`src/rtl/alu_arbiter.sv`:
```
// ============================================================================
// Module   : alu_arbiter
// Summary  : Round-robin sharing of one Alu among NUM_REQ requesters, with a
//            one-deep tagged response register. Optional ALU_ARB_LOCK_EN.
// Revision : 1.0
// ============================================================================
`default_nettype none

`ifndef XLEN
`define XLEN 64
`endif

package alu;
    localparam int OP_W = 4;
    typedef logic [OP_W-1:0] op_t;
    localparam op_t OP_ADD  = 4'd0;
    localparam op_t OP_SUB  = 4'd1;
    localparam op_t OP_AND  = 4'd2;
    localparam op_t OP_OR   = 4'd3;
    localparam op_t OP_XOR  = 4'd4;
    localparam op_t OP_SLL  = 4'd5;
    localparam op_t OP_SRL  = 4'd6;
    localparam op_t OP_SRA  = 4'd7;
    localparam op_t OP_SLT  = 4'd8;
    localparam op_t OP_SLTU = 4'd9;
endpackage

module alu_arbiter #(
    parameter int NUM_REQ = 2,
    parameter int ID_W    = $clog2(NUM_REQ)
) (
    input  logic                          clk,
    input  logic                          reset_n,
    input  logic [NUM_REQ-1:0]            req_valid,
    output logic [NUM_REQ-1:0]            req_ready,
    input  logic [NUM_REQ*alu::OP_W-1:0]  req_op,
    input  logic [NUM_REQ-1:0]            req_is_word,
    input  logic [NUM_REQ*`XLEN-1:0]      req_a,
    input  logic [NUM_REQ*`XLEN-1:0]      req_b,
`ifdef ALU_ARB_LOCK_EN
    input  logic [NUM_REQ-1:0]            req_lock,
`endif
    output alu::op_t                      alu_op,
    output logic                          alu_is_word_op,
    output logic [`XLEN-1:0]              alu_a,
    output logic [`XLEN-1:0]              alu_b,
    input  logic [`XLEN-1:0]              alu_result,
    output logic                          rsp_valid,
    input  logic                          rsp_ready,
    output logic [ID_W-1:0]               rsp_id,
    output logic [`XLEN-1:0]              rsp_result
);

    localparam logic [ID_W-1:0] C_LAST_RST = ID_W'(NUM_REQ - 1);

    logic [ID_W-1:0]  last_grant_q, last_grant_d;
    logic             rsp_valid_q,  rsp_valid_d;
    logic [ID_W-1:0]  rsp_id_q,     rsp_id_d;
    logic [`XLEN-1:0] rsp_result_q, rsp_result_d;

    logic             w_can_issue;
    logic             w_grant_vld;
    logic [ID_W-1:0]  w_grant_idx;

    alu::op_t         w_op_arr [NUM_REQ];
    logic [`XLEN-1:0] w_a_arr  [NUM_REQ];
    logic [`XLEN-1:0] w_b_arr  [NUM_REQ];

`ifdef ALU_ARB_LOCK_EN
    logic             lock_active_q, lock_active_d;
    logic [ID_W-1:0]  lock_id_q,     lock_id_d;
`endif

    generate
        for (genvar i = 0; i < NUM_REQ; i++) begin : g_unpack
            assign w_op_arr[i] = req_op[i*alu::OP_W +: alu::OP_W];
            assign w_a_arr[i]  = req_a[i*`XLEN +: `XLEN];
            assign w_b_arr[i]  = req_b[i*`XLEN +: `XLEN];
        end
    endgenerate

    assign w_can_issue = !rsp_valid_q || rsp_ready;

    // Idle selection parks on last_grant so the Alu inputs stay quiet.
    always_comb begin : p_grant
        int              idx;
        logic [ID_W-1:0] idx_id;
        w_grant_vld = 1'b0;
        w_grant_idx = last_grant_q;
        idx         = 0;
        idx_id      = '0;
`ifdef ALU_ARB_LOCK_EN
        if (lock_active_q) begin
            if (w_can_issue && req_valid[lock_id_q]) begin
                w_grant_vld = 1'b1;
                w_grant_idx = lock_id_q;
            end
        end else
`endif
        if (w_can_issue) begin
            for (int k = 1; k <= NUM_REQ; k++) begin
                idx = int'(last_grant_q) + k;
                if (idx >= NUM_REQ) begin
                    idx = idx - NUM_REQ;
                end
                idx_id = ID_W'(idx);
                if (!w_grant_vld && req_valid[idx_id]) begin
                    w_grant_vld = 1'b1;
                    w_grant_idx = idx_id;
                end
            end
        end
    end

    always_comb begin : p_ready
        req_ready = '0;
        if (w_grant_vld && reset_n) begin
            req_ready[w_grant_idx] = 1'b1;
        end
    end

    assign alu_op         = w_op_arr[w_grant_idx];
    assign alu_is_word_op = req_is_word[w_grant_idx];
    assign alu_a          = w_a_arr[w_grant_idx];
    assign alu_b          = w_b_arr[w_grant_idx];

    // A grant always implies acceptance, which also covers the drain-and-refill case.
    always_comb begin : p_next
        last_grant_d = last_grant_q;
        rsp_valid_d  = rsp_valid_q;
        rsp_id_d     = rsp_id_q;
        rsp_result_d = rsp_result_q;
        if (w_grant_vld) begin
            rsp_valid_d  = 1'b1;
            rsp_id_d     = w_grant_idx;
            rsp_result_d = alu_result;
            last_grant_d = w_grant_idx;
        end else if (rsp_ready) begin
            rsp_valid_d  = 1'b0;
        end
    end

`ifdef ALU_ARB_LOCK_EN
    always_comb begin : p_lock_next
        lock_active_d = lock_active_q;
        lock_id_d     = lock_id_q;
        if (w_grant_vld) begin
            lock_active_d = req_lock[w_grant_idx];
            if (req_lock[w_grant_idx]) begin
                lock_id_d = w_grant_idx;
            end
        end else if (lock_active_q && w_can_issue && !req_valid[lock_id_q]) begin
            lock_active_d = 1'b0;
        end
    end

    always_ff @(posedge clk or negedge reset_n) begin : p_lock_regs
        if (!reset_n) begin
            lock_active_q <= 1'b0;
            lock_id_q     <= '0;
        end else begin
            lock_active_q <= lock_active_d;
            lock_id_q     <= lock_id_d;
        end
    end
`endif

    always_ff @(posedge clk or negedge reset_n) begin : p_regs
        if (!reset_n) begin
            last_grant_q <= C_LAST_RST;
            rsp_valid_q  <= 1'b0;
            rsp_id_q     <= '0;
            rsp_result_q <= '0;
        end else begin
            last_grant_q <= last_grant_d;
            rsp_valid_q  <= rsp_valid_d;
            rsp_id_q     <= rsp_id_d;
            rsp_result_q <= rsp_result_d;
        end
    end

    assign rsp_valid  = rsp_valid_q;
    assign rsp_id     = rsp_id_q;
    assign rsp_result = rsp_result_q;

endmodule

`default_nettype wire

```
`config.mk`:
```
export PLATFORM = ihp-sg13g2
export DESIGN_NAME = alu_arbiter
export DESIGN_NICKNAME = d
export VERILOG_FILES = /design/src/rtl/alu_arbiter.sv
export SDC_FILE = /design/constraint.sdc
export NUM_CORES = 1
export LEC_CHECK = 0
export ABC_AREA = 1
export BUFFER_PORTS_ARGS = -buffer_cell sg13g2_buf_2
export CAP_MARGIN = 20
export CORE_MARGIN = 17
export CORE_UTILIZATION = 37
export CTS_BUF_LIST = sg13g2_buf_16
export DETAILED_ROUTE_END_ITERATION = 8
export MAX_ROUTING_LAYER = Metal4
export PLACE_DENSITY = 0.89
export SLEW_MARGIN = 20
export SYNTH_ARGS = -nofsm -noshare
export SYNTH_HDL_FRONTEND = slang
export SYNTH_SLANG_ARGS = --single-unit
export TNS_END_PERCENT = 100
```
`constraint.sdc`:
```
create_clock -name clk -period 0.9 [get_ports clk]
set_clock_uncertainty 0.15 [all_clocks]
set_input_delay 0.135 -clock clk [delete_from_list [all_inputs] [get_ports clk]]
set_output_delay 0.135 -clock clk [all_outputs]
set_load 0.03 [all_outputs]
```
`ihp-sg13g2_excerpts/config.mk`:
```
# Excerpt of ihp-sg13g2/config.mk
# A value set with ?= is a default, which the design's own settings replace.
export DONT_USE_CELLS += \
sg13g2_lgcp_1 \
sg13g2_sighold \
sg13g2_slgcp_1 \
sg13g2_dfrbp_2
export IO_PLACER_V ?= Metal2
export IO_PLACER_H ?= Metal3
export MIN_ROUTING_LAYER    ?= Metal2
export MAX_ROUTING_LAYER    ?= Metal5
```
`ihp-sg13g2_excerpts/tech.lef`:
```
# Excerpt of ihp-sg13g2/lef/sg13g2_tech.lef
LAYER Metal2
  TYPE ROUTING ;
  DIRECTION VERTICAL ;
  PITCH 0.48 ;
  WIDTH 0.20 ;
END Metal2
LAYER Metal3
  TYPE ROUTING ;
  DIRECTION HORIZONTAL ;
  PITCH 0.42 ;
  WIDTH 0.20 ;
END Metal3
LAYER Metal4
  TYPE ROUTING ;
  DIRECTION VERTICAL ;
  PITCH 0.48 ;
  WIDTH 0.20 ;
END Metal4
LAYER Metal5
  TYPE ROUTING ;
  DIRECTION HORIZONTAL ;
  PITCH 0.42 ;
  WIDTH 0.20 ;
END Metal5
# Excerpt of ihp-sg13g2/lef/sg13g2_stdcell.lef
SITE CoreSite
  CLASS CORE ;
  SIZE 0.48 BY 3.78 ;
END CoreSite
```
`ihp-sg13g2_excerpts/setRC.tcl`:
```
# Excerpt of ihp-sg13g2/setRC.tcl
# Resistance in kohm and capacitance in pF, per um of wire. Final timing uses extracted values instead.
set_layer_rc -layer Metal2 -resistance 2.53519E-03 -capacitance 1.69121E-04
set_layer_rc -layer Metal3 -resistance 1.54329E-03 -capacitance 1.82832E-04
set_layer_rc -layer Metal4 -resistance 6.31424E-04 -capacitance 1.66454E-04
set_layer_rc -layer Metal5 -resistance 6.84051E-04 -capacitance 8.57431E-05
set_wire_rc -signal -resistance 2.07259E-03 -capacitance 1.73072E-04
set_wire_rc -clock -resistance 2.48603E-03 -capacitance 1.44812E-04
```
`ihp-sg13g2_excerpts/cells.lib`:
```
/* Parts of the Liberty data used for synthesis and timing (excerpt, values as in the source).
   Cells: for some kinds of gate, the type with the most instances after synthesis of the first run.
   Some cells of the worst setup path after layout of the first run are included. Delay tables are
   given for some arcs of that path, cut to the rows and columns near its slews and loads. The other
   tables are samples, cut to their first index points. Everything else is left out. */
/* ihp-sg13g2/lib/sg13g2_stdcell_typ_1p20V_25C.lib */
library (sg13g2_stdcell_typ_1p20V_25C) {
  delay_model : table_lookup;
  capacitive_load_unit (1,pf);
  leakage_power_unit : "1pW";
  time_unit : "1ns";
  voltage_unit : "1V";
  nom_temperature : 25;
  nom_voltage : 1.2;
  operating_conditions (sg13g2_stdcell_typ_1p20V_25C) {
    process : 1;
    temperature : 25;
    voltage : 1.2;
  }
  lu_table_template (TIMING_DELAY_7x7ds1) {
    variable_1 : input_net_transition;
    variable_2 : total_output_net_capacitance;
  }
  power_lut_template (passive_POWER_7x1ds1) {
    variable_1 : input_transition_time;
  }
  cell (sg13g2_buf_8) {
    area : 23.5872;
    pin (X) {
      direction : "output";
      function : "A";
      timing () {
        related_pin : "A";
        timing_sense : positive_unate;
        timing_type : combinational;
        cell_rise (TIMING_DELAY_7x7ds1) {
          index_1 ("0.0186, 0.0966, 0.174");
          index_2 ("0.001, 0.1872, 0.312");
          values ( \
            "0.0558704, 0.128711, 0.172578", \
            "0.0936785, 0.167695, 0.211413", \
            "0.118276, 0.194256, 0.23788" \
          );
        }
      }
    }
    pin (A) {
      direction : "input";
      capacitance : 0.00856578;
    }
  }
  cell (sg13g2_dfrbpq_1) {
    area : 48.9888;
    cell_leakage_power : 510.516;
    pin (Q) {
      direction : "output";
      function : "IQ";
    }
    pin (CLK) {
      direction : "input";
      capacitance : 0.00276968;
      internal_power () {
        rise_power (passive_POWER_7x1ds1) {
          index_1 ("0.0186, 0.0966, 0.174");
          values ( \
            "0.0110468, 0.0106605, 0.0106869" \
          );
        }
      }
    }
    pin (D) {
      direction : "input";
      capacitance : 0.00141962;
    }
    pin (RESET_B) {
      direction : "input";
      capacitance : 0.00508666;
    }
    ff (IQ,IQN) {
      clear : "RESET_B'";
      clocked_on : "CLK";
      next_state : "D";
    }
  }
  cell (sg13g2_dfrbpq_2) {
    area : 50.8032;
    pin (Q) {
      direction : "output";
      function : "IQ";
      timing () {
        related_pin : "CLK";
        timing_sense : non_unate;
        timing_type : rising_edge;
        cell_rise (TIMING_DELAY_7x7ds1) {
          index_1 ("0.0186, 0.0966");
          index_2 ("0.001, 0.0468, 0.078");
          values ( \
            "0.167479, 0.239245, 0.282804", \
            "0.205028, 0.276785, 0.320311" \
          );
        }
      }
    }
    pin (CLK) {
      direction : "input";
      capacitance : 0.00277906;
    }
    pin (D) {
      direction : "input";
      capacitance : 0.00142328;
    }
    pin (RESET_B) {
      direction : "input";
      capacitance : 0.00513072;
    }
    ff (IQ,IQN) {
      clear : "RESET_B'";
      clocked_on : "CLK";
      next_state : "D";
    }
  }
  cell (sg13g2_inv_1) {
    area : 5.4432;
    cell_leakage_power : 63.0032;
    pin (Y) {
      direction : "output";
      function : "!(A)";
    }
    pin (A) {
      direction : "input";
      capacitance : 0.00286745;
    }
  }
  cell (sg13g2_nand2_2) {
    area : 10.8864;
    pin (Y) {
      direction : "output";
      function : "!(A*B)";
      timing () {
        related_pin : "A";
        timing_sense : negative_unate;
        timing_type : combinational;
        cell_rise (TIMING_DELAY_7x7ds1) {
          index_1 ("0.174, 0.3294");
          index_2 ("0.001, 0.0468");
          values ( \
            "0.0479238, 0.162963", \
            "0.0586559, 0.215349" \
          );
        }
        cell_fall (TIMING_DELAY_7x7ds1) {
          index_1 ("0.0186, 0.0966");
          index_2 ("0.001, 0.0468");
          values ( \
            "0.027759, 0.128487", \
            "0.0486642, 0.169885" \
          );
        }
      }
    }
    pin (A) {
      direction : "input";
      capacitance : 0.00559162;
    }
    pin (B) {
      direction : "input";
      capacitance : 0.00571313;
    }
  }
  cell (sg13g2_nand3_1) {
    area : 9.072;
    cell_leakage_power : 87.1848;
    pin (Y) {
      direction : "output";
      function : "!(A*B*C)";
      timing () {
        related_pin : "A";
        timing_sense : negative_unate;
        timing_type : combinational;
        cell_rise (TIMING_DELAY_7x7ds1) {
          index_1 ("0.0186, 0.0966, 0.174, 0.3294");
          index_2 ("0.001, 0.0234, 0.039");
          values ( \
            "0.0256186, 0.0893872, 0.132626", \
            "0.0492942, 0.132368, 0.176997", \
            "0.0610425, 0.166523, 0.216295", \
            "0.0764684, 0.219743, 0.282208" \
          );
        }
      }
    }
    pin (A) {
      direction : "input";
      capacitance : 0.00287977;
    }
    pin (B) {
      direction : "input";
      capacitance : 0.00300949;
    }
    pin (C) {
      direction : "input";
      capacitance : 0.00297917;
    }
  }
  cell (sg13g2_o21ai_1) {
    area : 9.072;
    cell_leakage_power : 126.64;
    pin (Y) {
      direction : "output";
      function : "!((A1+A2)*B1)";
    }
    pin (A1) {
      direction : "input";
      capacitance : 0.00337155;
    }
    pin (A2) {
      direction : "input";
      capacitance : 0.0033406;
    }
    pin (B1) {
      direction : "input";
      capacitance : 0.00320963;
    }
  }
}
```
Word level (Yosys, flattened, before mapping) --
Cells that the tools add are included. Widths: inputs -> output; s select.
Storage, ports and cells: output and inout bits 201, bits of input ports 335, register bits after elaboration 67
Operators by class: add/subtract/negate cells 4, $lt $le $gt $ge 7, reduce and logical (&&, ||, !) cells 7, bitwise operators 1, muxes and demuxes 31
Operator list (count):
- $mux 64 | 6
- $mux 1 | 20
- $mux 4 | 3
- $lt 1x2->1 const B | 3
- $ge 2x2->1 const B | 2
- $add 1x2->3 const B | 1
- $ge 3x2->1 const B | 1
- $logic_and 1x1->1 | 3
- $add 1x1->2 const B | 1
- $logic_not 1->1 | 2
- $mux 2 | 1
- $not 1->2 | 1
- $reduce_bool 2->1 | 1
- $sub 1x1->1 const B | 2
- $demux 1 s1 | 1
- $ge 1x1->1 const B | 1
- $logic_or 1x1->1 | 1

Depth between registers and ports, before layout --
Gate-level depths: netlist of the first run.
word-level depth 17, gate-level depth with buffers 9

Worst setup path after synthesis of the first run --
Ideal clock, no wire load.
path type register -> output, start point reg rsp_valid_q (netlist: rsp_valid), end point out alu_a[39], required time 0.615 ns, path buffers 3, arrival time 0.925 ns, path slack -0.310 ns, stages on the path, launching flop included 9, cell sequence dfrbpq_1 > nand2_2 > nand2_2 > nand2_2 > buf_8 > buf_16 > buf_8 > nand3_1 > nand2_1
On the way: longest elaborated chain between the ends 7
Ends and longest elaborated chain:
- start: declaration | line 57 | logic rsp_valid_q, rsp_valid_d;
- start signal: assignment | line 176 | rsp_valid_q <= rsp_valid_d;
- $logic_not 1->1 | line 82 | assign w_can_issue = !rsp_valid_q || rsp_ready;
- $logic_or 1x1->1 | line 82
- $mux 1 | line 100 | if (w_can_issue) begin
- $not 1->2 (implied by the code) | line 124 | assign alu_a = w_a_arr[w_grant_idx];
- $mux 64 (implied by the code) (3 in a row) | line 124
- end: declaration | line 45 | output logic [`XLEN-1:0] alu_a,
No other way between the ends. The select of a mux whose other input is x is not followed.

Worst setup path after layout of the first run --
start point reg rsp_valid_q (netlist: rsp_valid), end point out alu_b[50]
On the way: longest elaborated chain between the ends 7
Ends and longest elaborated chain:
- $logic_not 1->1 | line 82
- $logic_or 1x1->1 | line 82
- $mux 1 | line 100
- $not 1->2 (implied by the code) | line 125 | assign alu_b = w_b_arr[w_grant_idx];
- $mux 64 (implied by the code) (3 in a row) | line 125
- end: declaration | line 46 | output logic [`XLEN-1:0] alu_b,
No other way between the ends. The select of a mux whose other input is x is not followed.

The excerpt's cells in the synthesized netlist of the first run --
Cells by type:
- nand3_1 | count 268, total area 2431.3 um^2
- dfrbpq_1 | count 67, total area 3282.2 um^2
- o21ai_1 | count 66, total area 598.8 um^2
- inv_1 | count 66, total area 359.3 um^2
- buf_8 | count 26, total area 613.3 um^2
- nand2_2 | count 5, total area 54.4 um^2
- other types (8) | count 255, total area 2462.1 um^2
- total | count 753, total area 9801.4 um^2

Cell delays on the worst setup path of the routed design of the first run --
Extracted parasitics: loads include the wires, and delays are computed at the effective capacitance, not at the whole load.
Start of the path: path type register -> output, launch clock arrival 0.2113 ns
Arcs:
- dfrbpq_2 | pins CLK->Q, edges rise->rise, wire delay to the input 0.0000 ns, input transition 0.0247 ns, fanout 2, load capacitance 0.0134 pF, cell delay 0.1898 ns
- nand2_2 | pins A->Y, edges rise->fall, wire delay to the input 0.0001 ns, input transition 0.0407 ns, fanout 5, load capacitance 0.0326 pF, cell delay 0.1070 ns
- nand3_1 | pins A->Y, edges fall->rise, wire delay to the input 0.0004 ns, input transition 0.1079 ns, fanout 2, load capacitance 0.0204 pF, cell delay 0.1253 ns
- buf_8 | pins A->X, edges rise->rise, wire delay to the input 0.0005 ns, input transition 0.1078 ns, fanout 5, load capacitance 0.0914 pF, cell delay 0.1312 ns
- buf_16 | pins A->X, edges rise->rise, wire delay to the input 0.0034 ns, input transition 0.0600 ns, fanout 2, load capacitance 0.0437 pF, cell delay 0.0842 ns
- buf_16 | pins A->X, edges rise->rise, wire delay to the input 0.0011 ns, input transition 0.0262 ns, fanout 4, load capacitance 0.0263 pF, cell delay 0.0645 ns
- buf_2 | pins A->X, edges rise->rise, wire delay to the input 0.0007 ns, input transition 0.0207 ns, fanout 1, load capacitance 0.0333 pF, cell delay 0.1059 ns
- nand3_1 | pins C->Y, edges rise->fall, wire delay to the input 0.0015 ns, input transition 0.0770 ns, fanout 1, load capacitance 0.0227 pF, cell delay 0.2111 ns
- nand2_2 | pins A->Y, edges fall->rise, wire delay to the input 0.0007 ns, input transition 0.2044 ns, fanout 1, load capacitance 0.0401 pF, cell delay 0.1534 ns
- buf_8 | pins A->X, edges rise->rise, wire delay to the input 0.0026 ns, input transition 0.1334 ns, fanout 1, load capacitance 0.0364 pF, cell delay 0.1194 ns
End of the path: arrival time 1.5150 ns, required time 0.6150 ns, path slack -0.9000 ns

==> out/qor.txt, run 1 <==
Die ar.: 38700 sq um
DRT iter0 DRCs: 1479
crit path launch: rsp_valid
CP max FO: 5
Pre-Repair DR Iteration Count: 5
Compound-Gate Fraction of Synth Area: 0.0620
Metal2 Routed Length: 29900 um
switch share: 0.344
cts bufs inserted: 17
max-fanout violation count: 1
Multi-input gate area: 5210 sq um
Final WS setup: -0.900 ns
placer congestion estimate: 0.800
WHS: 0.0729 ns
area leader, netlist: dfrbpq_1
Worst Path Arrival: 1.51 ns
Worst R2R Path Depth: 10
Leak: 598 nW
fin crit share: 2.00
Flop pwr share: 0.235
commonest non-fill, non-tap cell in the layout: buf_2
Top Layer Used: Metal4
share of cells above drive strength 1: 0.582
routed wl Metal4: 9900 um
Initial Utilization: 0.381
CTS tree: done
flop2flop setup slack: -0.60 ns
worst min-delay path class: primary input to flop
Antenna diodes: 0
RSZ-0062 raised after global routing: true
first-pass GRT wire length: 79100 um
clock power share: 0.195
fin nets: 1849
Detail Route Antenna Nets: 0
core footprint: 25800 sq um
routed vias: 10200
Cell Area, Synth: 9800 sq um
worst r2r src: rsp_valid
GR Overflow Total: 0
Max Fclk: 556 MHz
Slowest cell on crit path: nand3_1
setup violators final: 202
most frequent cells in the layout: 423 x buf_2, 268 x nand3_1, 176 x nand2_2, 162 x buf_8, 78 x inv_1
Internal: 0.0132 W
port bufs: 535
Sink Count: 67
TNS Setup: -123.02 ns
buffers plus inverters on the worst setup path: 5
Min Clock Period, post-route: 1.80 ns
endpoint class of the critical path: output port
# Max-Cap Violations: 0
# IOs: 536
Worst path depth: 9
Tightest Pin Transition: 0.275 ns
slowest stage delay, CP: 0.21 ns
Seq. cell area: 3290 sq um
worst skew pair latency: 0.21 ns
H-Tree Depth: 4
GRT Util Overall: 0.258
DPL Wire Length: 37000 um
synth top area cells: dfrbpq_1 33%, nand3_1 25%, nand2_1 15%
Finished Core Util: 0.851
# fillers: 721
Die H: 197 um
crit-path cells: nand2_2 > nand3_1 > buf_8 > buf_16 > buf_16 > buf_2 > nand3_1 > nand2_2 > buf_8
XOR/XNOR Fraction of Synth Area: 0
Mapped Nets: 1088
Slew Viols, Final: 0
Vias per Instance: 6.71
Crit Path Class: flop to output port
largest net degree at the start of global routing: 17
Mean Syn Cell Area: 13.0 sq um
Net Switching: 0.00690 W
dpl cells: 1402
DR WL Metal3: 23300 um
CP startpoint kind: flop
largest delay contributor family on the critical path: simple AND/OR/NAND/NOR gates
CTS clock-pin slew for the worst setup and hold paths: 0.02 ns
status: finished, violations left
row cnt: 42
Seq cells post-synth: 67
simple logic cell fraction of the synthesized area: 0.405
final wirelength: 63100 um
Yosys top cell area share: 0.335
combinational power share: 0.570
Seq/Total Area, Yosys: 0.335
DR WL/cell: 41.4 um
Die W: 197 um
Max IR drop VDD: 26000 uV
Final Hold Vio Count: 0
Ys Warns: 1
pwr dens: 915 nW/um^2
clk buf depth: 2
DP Worst Slack: -0.677 ns
antenna violations before repair: 0
Area Growth Syn to Fin: 124%
multiplexer area fraction after synthesis: 0
main combinational cell family by area after synthesis: simple AND/OR/NAND/NOR gates
vias in the first global route: 8934
cells after synthesis: 753
failing checks: max-fanout violations, negative setup slack
CTS Root Cell: buf_16
remaining routing DRC violations: 0
fin cells: 1525
Critical path destination: alu_b[50]
slew margin rel.: 0.890
Crit Reg-Reg Endpoint: rsp_result[12]
Unique masters post-synth: 14
tap cells: 0
Critical Path RT: 0.61 ns
state kept, by name, indices dropped and copies added, names as in the netlist:
name,flops
rsp_result,64
last_grant_q,1
rsp_id,1
rsp_valid,1
how the worst min path moves through the flow:
stage | from | endpoint | slack (ns) | cells after the start
2_1_floorplan | reset_n | last_grant_q | 0.08 | 0
3_3_place_gp | rsp_result[8] | rsp_result[8] | 0.12 | 2
3_5_place_dp | rsp_result[24] | rsp_result[24] | 0.13 | 2
4_1_cts | req_valid[1] | rsp_id | 0.04 | 4
5_1_grt | req_valid[1] | rsp_id | 0.06 | 4
6_report | req_valid[1] | rsp_id | 0.07 | 4
layout make-up:
| class | count | share of cell area |
|---|---|---|
| clock inverters | 13 | 0.00323 |
| clock buffers | 17 | 0.0352 |
| repair buffers | 817 | 0.557 |
| flip-flops and latches | 67 | 0.150 |
| inverters | 67 | 0.0168 |
| multi-input cells | 544 | 0.237 |
synth_stat cells:
cell,number
nand3_1,268
nand2_1,202
dfrbpq_1,67
inv_1,66
o21ai_1,66
buf_8,26
buf_4,22
buf_2,16
buf_16,11
nand2_2,5
a21oi_1,1
and2_1,1
inv_2,1
nor2_1,1
worst min-delay path, delay by kind of cell:
family,cells,cell delay [ns]
compound gates,1,0.05
simple gates,2,0.13
buf+inv,1,0.09
metal layers:
layer / global-route usage / vias up
Metal1: - / 4082
Metal2: 0.495 / 4896
Metal3: 0.240 / 1248
Metal4: 0.0445 / 0
Metal5: - / -
timing repair:
item / CTS / global route
pin swaps: 123 / 76
setup buffers: 20 / 19
endpoints found under the setup margin: 202 / 203
hold buffers: 64 / 0
gates resized for setup: 335 / 92
hold endpoints to repair: 64 / 0
power by group through the flow:
stage / Sequential (W) / Clock, W / Combinational, W
6_report: 0.00472 / 0.00391 / 0.0114
4_1_cts: 0.00469 / 0.00388 / 0.00988
5_1_grt: 0.00474 / 0.00404 / 0.0117
2_1_floorplan: 0.00508 / 0 / 0.00426
3_3_place_gp: 0.00470 / 0 / 0.00716
3_5_place_dp: 0.00472 / 0 / 0.00733
logic make-up (layout without fill, tap and decap cells):
| group | count (synthesis) | count (layout) |
|---|---|---|
| DFF | 67 | 67 |
| and+or+nand+nor | 477 | 477 |
| buffers and inverters | 142 | 914 |
| AOI/OAI and AO/OA | 67 | 67 |
metrics by stage:
stage / power (W) / instance area [sq um]
6_report: 0.0201 / 21900
3_5_place_dp: 0.0120 / 16200
2_1_floorplan: 0.00934 / 10800
3_3_place_gp: 0.0119 / 16200
5_1_grt: 0.0205 / 21900
4_1_cts: 0.0185 / 21000
Note: power is estimated with default switching activity, not from simulation.
==> inputs of run 2 (changes only) <==
ABC_CLOCK_PERIOD_IN_PS = 900   (was not set)
PLACE_DENSITY = 0.75   (was 0.89)
==> out/qor.txt, run 2 (synthesized netlist as in run 1, its figures left out) <==
Crit Reg-Reg Endpoint: rsp_result[55]
remaining routing DRC violations: 0
hold path depth: 5
pwr dens: 908 nW/um^2
most frequent cell on the critical path: buf_8
# IOs: 536
H-Tree Depth: 4
status: finished, violations left
Tightest Pin Transition: 0.225 ns
Final Hold Vio Count: 0
RSZ-0062 raised after global routing: true
Critical Path RT: 0.61 ns
Vias per Instance: 6.36
placer congestion estimate: 0.815
routed vias: 9546
Die W: 197 um
GRT Metal2 Usage: 0.461
Leak: 609 nW
slowest stage delay, CP: 0.19 ns
Die ar.: 38700 sq um
DP Worst Slack: -0.543 ns
Worst R2R Path Depth: 9
row cnt: 42
failing checks: max-fanout violations, negative setup slack
share of cells above drive strength 1: 0.594
CTS clock-pin slew for the worst setup and hold paths: 0.02 ns
cts bufs inserted: 17
DRT iter0 DRCs: 961
Sink Count: 67
port bufs: 535
CP max FO: 5
DR WL/cell: 38.8 um
gr busiest metal: Metal2
slew margin rel.: 0.910
setup violators final: 202
worst r2r src: rsp_valid
Detail Route Antenna Nets: 0
clk buf depth: 2
most frequent cells in the layout: 432 x buf_2, 268 x nand3_1, 203 x buf_8, 176 x nand2_2, 78 x inv_1
dpl cell area: 16100 sq um
worst min-delay path class: primary input to flop
Die H: 197 um
GRT Metal3 Usage: 0.242
Max IR drop VDD: 55500 uV
CP startpoint kind: flop
Initial Utilization: 0.381
Slowest cell on crit path: dfrbpq_2
Final WS setup: -0.695 ns
DPL Wire Length: 37700 um
tap cells: 0
Largest register FFs: 64
flop2flop setup slack: -0.49 ns
end of the worst hold path: rsp_id
commonest non-fill, non-tap cell in the layout: buf_2
final wirelength: 58200 um
Pre-Repair DR Iteration Count: 5
GRT Util Overall: 0.245
Worst Path Arrival: 1.31 ns
Antenna diodes: 0
Area Growth Syn to Fin: 119%
first-pass GRT wire length: 75400 um
hold path start: req_valid[0]
fin crit share: 1.77
Slew Viols, Final: 0
crit-path cells: nand2_2 > nand3_1 > buf_4 > buf_8 > buf_16 > buf_8 > nand3_1 > nand2_2 > buf_8
worst skew pair latency: 0.21 ns
vias in the first global route: 8750
max-fanout violation count: 1
CTS Root Cell: buf_16
largest net degree at the start of global routing: 17
Max Fclk: 627 MHz
fin nets: 1824
# Max-Cap Violations: 0
Crit Path Class: flop to output port
antenna violations before repair: 0
core footprint: 25800 sq um
Min Clock Period, post-route: 1.59 ns
CTS tree: done
Metal4 global-route usage: 0.0343
Post-Layout Inst Area: 21500 sq um
endpoint class of the critical path: output port
GR Overflow Total: 0
[run 2: cell types whose count changed in the layout (fill, tap and decap cells not counted), sizes merged]
cell | previous run | this run
buf | 770 | 745
[run 2: timing repair]
item                                   4_1_cts  5_1_grt
endpoints found under the hold margin       64        0
gates resized for setup                    315       78
pin swaps                                  148       79
setup endpoints to repair                  202      202
gates cloned                                 0        0
hold buffers                                64        0
setup buffers                               16       11
[run 2: cell type report]
cell class	instances	area (sq um)
repair buffers	792	11800
multi-input cells	544	5210
fillers	793	4280
flip-flops and latches	67	3280
clock buffers	17	771
inverters	67	368
clock inverters	13	70.8
[run 2: per-stage QoR]
stage | TNS [ns] | util | std cells | hold slack, ns | power [W]
after floorplan | -33.29 | - | 753 | 0.0820 | 0.00934
after global placement | -64.58 | 0.624 | 1377 | 0.125 | 0.0119
after detailed placement | -70.17 | 0.626 | 1381 | 0.129 | 0.0120
after CTS | -90.31 | 0.802 | 1490 | 0.102 | 0.0183
after global routing | -118.07 | 0.834 | 1500 | 0.123 | 0.0200
final | -105.68 | 0.834 | 1500 | 0.137 | 0.0195
[run 2: routing by layer]
layer	share of wire	routed length [um]
Metal2	0.48	28200
Metal3	0.38	22000
Metal4	0.14	7940
Metal5	0	0
[run 2: worst max-delay path by stage]
stage / startpoint / to / slack [ns] / cells past startpoint
6_report: rsp_valid / alu_a[10] / -0.69 / 9
5_1_grt: rsp_valid / alu_a[10] / -0.75 / 9
4_1_cts: rsp_valid / alu_a[4] / -0.57 / 8
3_5_place_dp: rsp_ready / alu_b[37] / -0.54 / 10
3_3_place_gp: rsp_ready / alu_a[31] / -0.39 / 9
2_1_floorplan: rsp_valid / alu_a[39] / -0.21 / 7
[run 2: power by group]
group / internal (W) / switching [W]
sequential: 0.00452 / 0.000180
combinational: 0.00563 / 0.00531
clock: 0.00276 / 0.00109
[run 2: critical path: cells and delay by family (launching register included)]
| kind | cells | cell delay, ns |
|---|---|---|
| flip-flops | 1 | 0.19 |
| buffers and inverters | 5 | 0.45 |
| AND/OR/NAND/NOR | 4 | 0.44 |
==> inputs of run 3 (changes only) <==
--- a/config.mk
+++ b/config.mk
@@ -14,5 +14,4 @@
 export CTS_BUF_LIST = sg13g2_buf_16
 export DETAILED_ROUTE_END_ITERATION = 8
-export MAX_ROUTING_LAYER = Metal4
 export PLACE_DENSITY = 0.75
 export SLEW_MARGIN = 20
==> constraint.sdc (replaced) <==
create_clock -name clk -period 0.9 [get_ports clk]
set_clock_uncertainty 0.15 [all_clocks]
set_input_delay 0.045 -clock clk [delete_from_list [all_inputs] [get_ports clk]]
set_output_delay 0.045 -clock clk [all_outputs]
set_load 0.03 [all_outputs]
==> out/qor.txt, run 3 (synthesized netlist as in run 1, its figures left out) <==
GR Overflow Total: 0
Leak: 563 nW
# IOs: 536
Largest register FFs: 64
most frequent cells in the layout: 441 x buf_2, 268 x nand3_1, 199 x nand2_2, 168 x buf_8, 86 x buf_16
Critical Path RT: 0.70 ns
DR WL/cell: 40.5 um
failing checks: negative hold slack, max-fanout violations, negative setup slack
DRT iter0 DRCs: 1323
CP startpoint kind: flop
Pre-Repair DR Iteration Count: 7
setup violators final: 202
Slew Viols, Final: 0
fin nets: 1850
Die W: 197 um
Worst Path Arrival: 1.30 ns
switch share: 0.343
CTS tree: done
worst min-delay path class: primary input to flop
antenna violations before repair: 0
Area Growth Syn to Fin: 132%
fin crit share: 1.66
routed vias: 10100
Final WS setup: -0.593 ns
worst skew pair latency: 0.21 ns
clk buf depth: 2
share of cells above drive strength 1: 0.609
hold buffer count at cts: 66
Crit Path Class: flop to output port
Die H: 197 um
WHS: -0.0458 ns
cts bufs inserted: 17
fin cells: 1526
clock power share: 0.199
Seq. cell area: 3290 sq um
Sink Count: 67
# Max-Cap Violations: 0
Internal: 0.0134 W
CP max FO: 8
pwr dens: 897 nW/um^2
vias in the first global route: 8606
Min Clock Period, post-route: 1.49 ns
Tightest Pin Transition: 0.185 ns
Antenna diodes: 0
Initial Utilization: 0.381
dpl cells: 1387
row cnt: 42
status: finished, violations left
Max IR drop VDD: 15300 uV
slew margin rel.: 0.926
CTS Root Cell: buf_16
Flop pwr share: 0.234
commonest non-fill, non-tap cell in the layout: buf_2
Net Switching: 0.00698 W
Max Fclk: 670 MHz
largest net degree at the start of global routing: 17
endpoint class of the critical path: output port
CTS clock-pin slew for the worst setup and hold paths: 0.02 ns
DPL Wire Length: 35600 um
DP Worst Slack: -0.340 ns
remaining routing DRC violations: 0
max-fanout violation count: 1
GRT Util Overall: 0.175
H-Tree Depth: 4
port bufs: 535
Final Hold Vio Count: 1
RSZ-0062 raised after global routing: true
TNS Setup: -79.25 ns
placer congestion estimate: 0.686
Total Power: 0.0204 W
final wirelength: 61900 um
Detail Route Antenna Nets: 0
# fillers: 718
combinational power share: 0.567
Vias per Instance: 6.59
core footprint: 25800 sq um
Multi-input gate area: 5290 sq um
first-pass GRT wire length: 74100 um
Die ar.: 38700 sq um
tap cells: 0
==> run 3: cell count changes in the layout (fill, tap and decap cells not counted), sizes merged <==
cell,previous run,this run
buf,745,769
dlygate4sd3,64,66
==> run 3: routing by layer <==
layer | GRT usage | up-vias | routed length (um)
Metal1 | - | 4084 | -
Metal2 | 0.462 | 4876 | 30200
Metal3 | 0.240 | 1068 | 23000
Metal4 | 0.0257 | 26 | 8450
Metal5 | 0 | - | 122
==> run 3: final cells by class <==
type                    instances  area share
repair buffers                818       0.569
flip-flops and latches         67       0.145
clock buffers                  17      0.0340
multi-input cells             544       0.233
inverters                      67      0.0161
clock inverters                13     0.00312
==> run 3: per-stage QoR <==
step           utilization  cell area, sq um
2_1_floorplan            -             10500
3_3_place_gp         0.622             16000
3_5_place_dp         0.622             16000
4_1_cts              0.799             20600
5_1_grt              0.882             22700
6_report             0.882             22700
==> run 3: power groups by stage <==
| stage | clock, W | combinational, W | sequential (W) |
|---|---|---|---|
| after floorplan | 0 | 0.00417 | 0.00505 |
| after global placement | 0 | 0.00713 | 0.00468 |
| after detailed placement | 0 | 0.00721 | 0.00469 |
| after CTS | 0.00391 | 0.00973 | 0.00467 |
| after global routing | 0.00416 | 0.0119 | 0.00479 |
| final | 0.00405 | 0.0116 | 0.00477 |
==> run 3: path summary, 6_finish.rpt <==
kind                                      from        endpoint  slack, ns  cells past startpoint
worst max register to register       rsp_valid  rsp_result[32]      -0.31                      8
min in group asynchronous              reset_n  rsp_result[51]       0.05                      2
max in group asynchronous              reset_n  rsp_result[53]       0.24                      2
worst min register to register  rsp_result[59]  rsp_result[59]       0.15                      2
worst max-delay path                 rsp_valid       alu_b[53]      -0.59                     10
worst min-delay path                 rsp_ready       rsp_valid      -0.05                      4
==> run 3: timing repair <==
action / 4_1_cts / 5_1_grt
endpoints found under the setup margin: 202 / 202
setup buffers: 17 / 33
pin swaps: 116 / 91
endpoints found under the hold margin: 67 / 1
gates resized for setup: 315 / 192
cloned: 0 / 0
==> run 3: critical path: stages (launching register included) <==
cell	delay [ns]
dfrbpq_2	0.18
nand2_2	0.07
buf_2	0.09
nand2_2	0.04
nand2_2	0.06
buf_8	0.11
buf_1	0.10
buf_8	0.09
nand3_1	0.16
nand2_2	0.10
buf_8	0.09
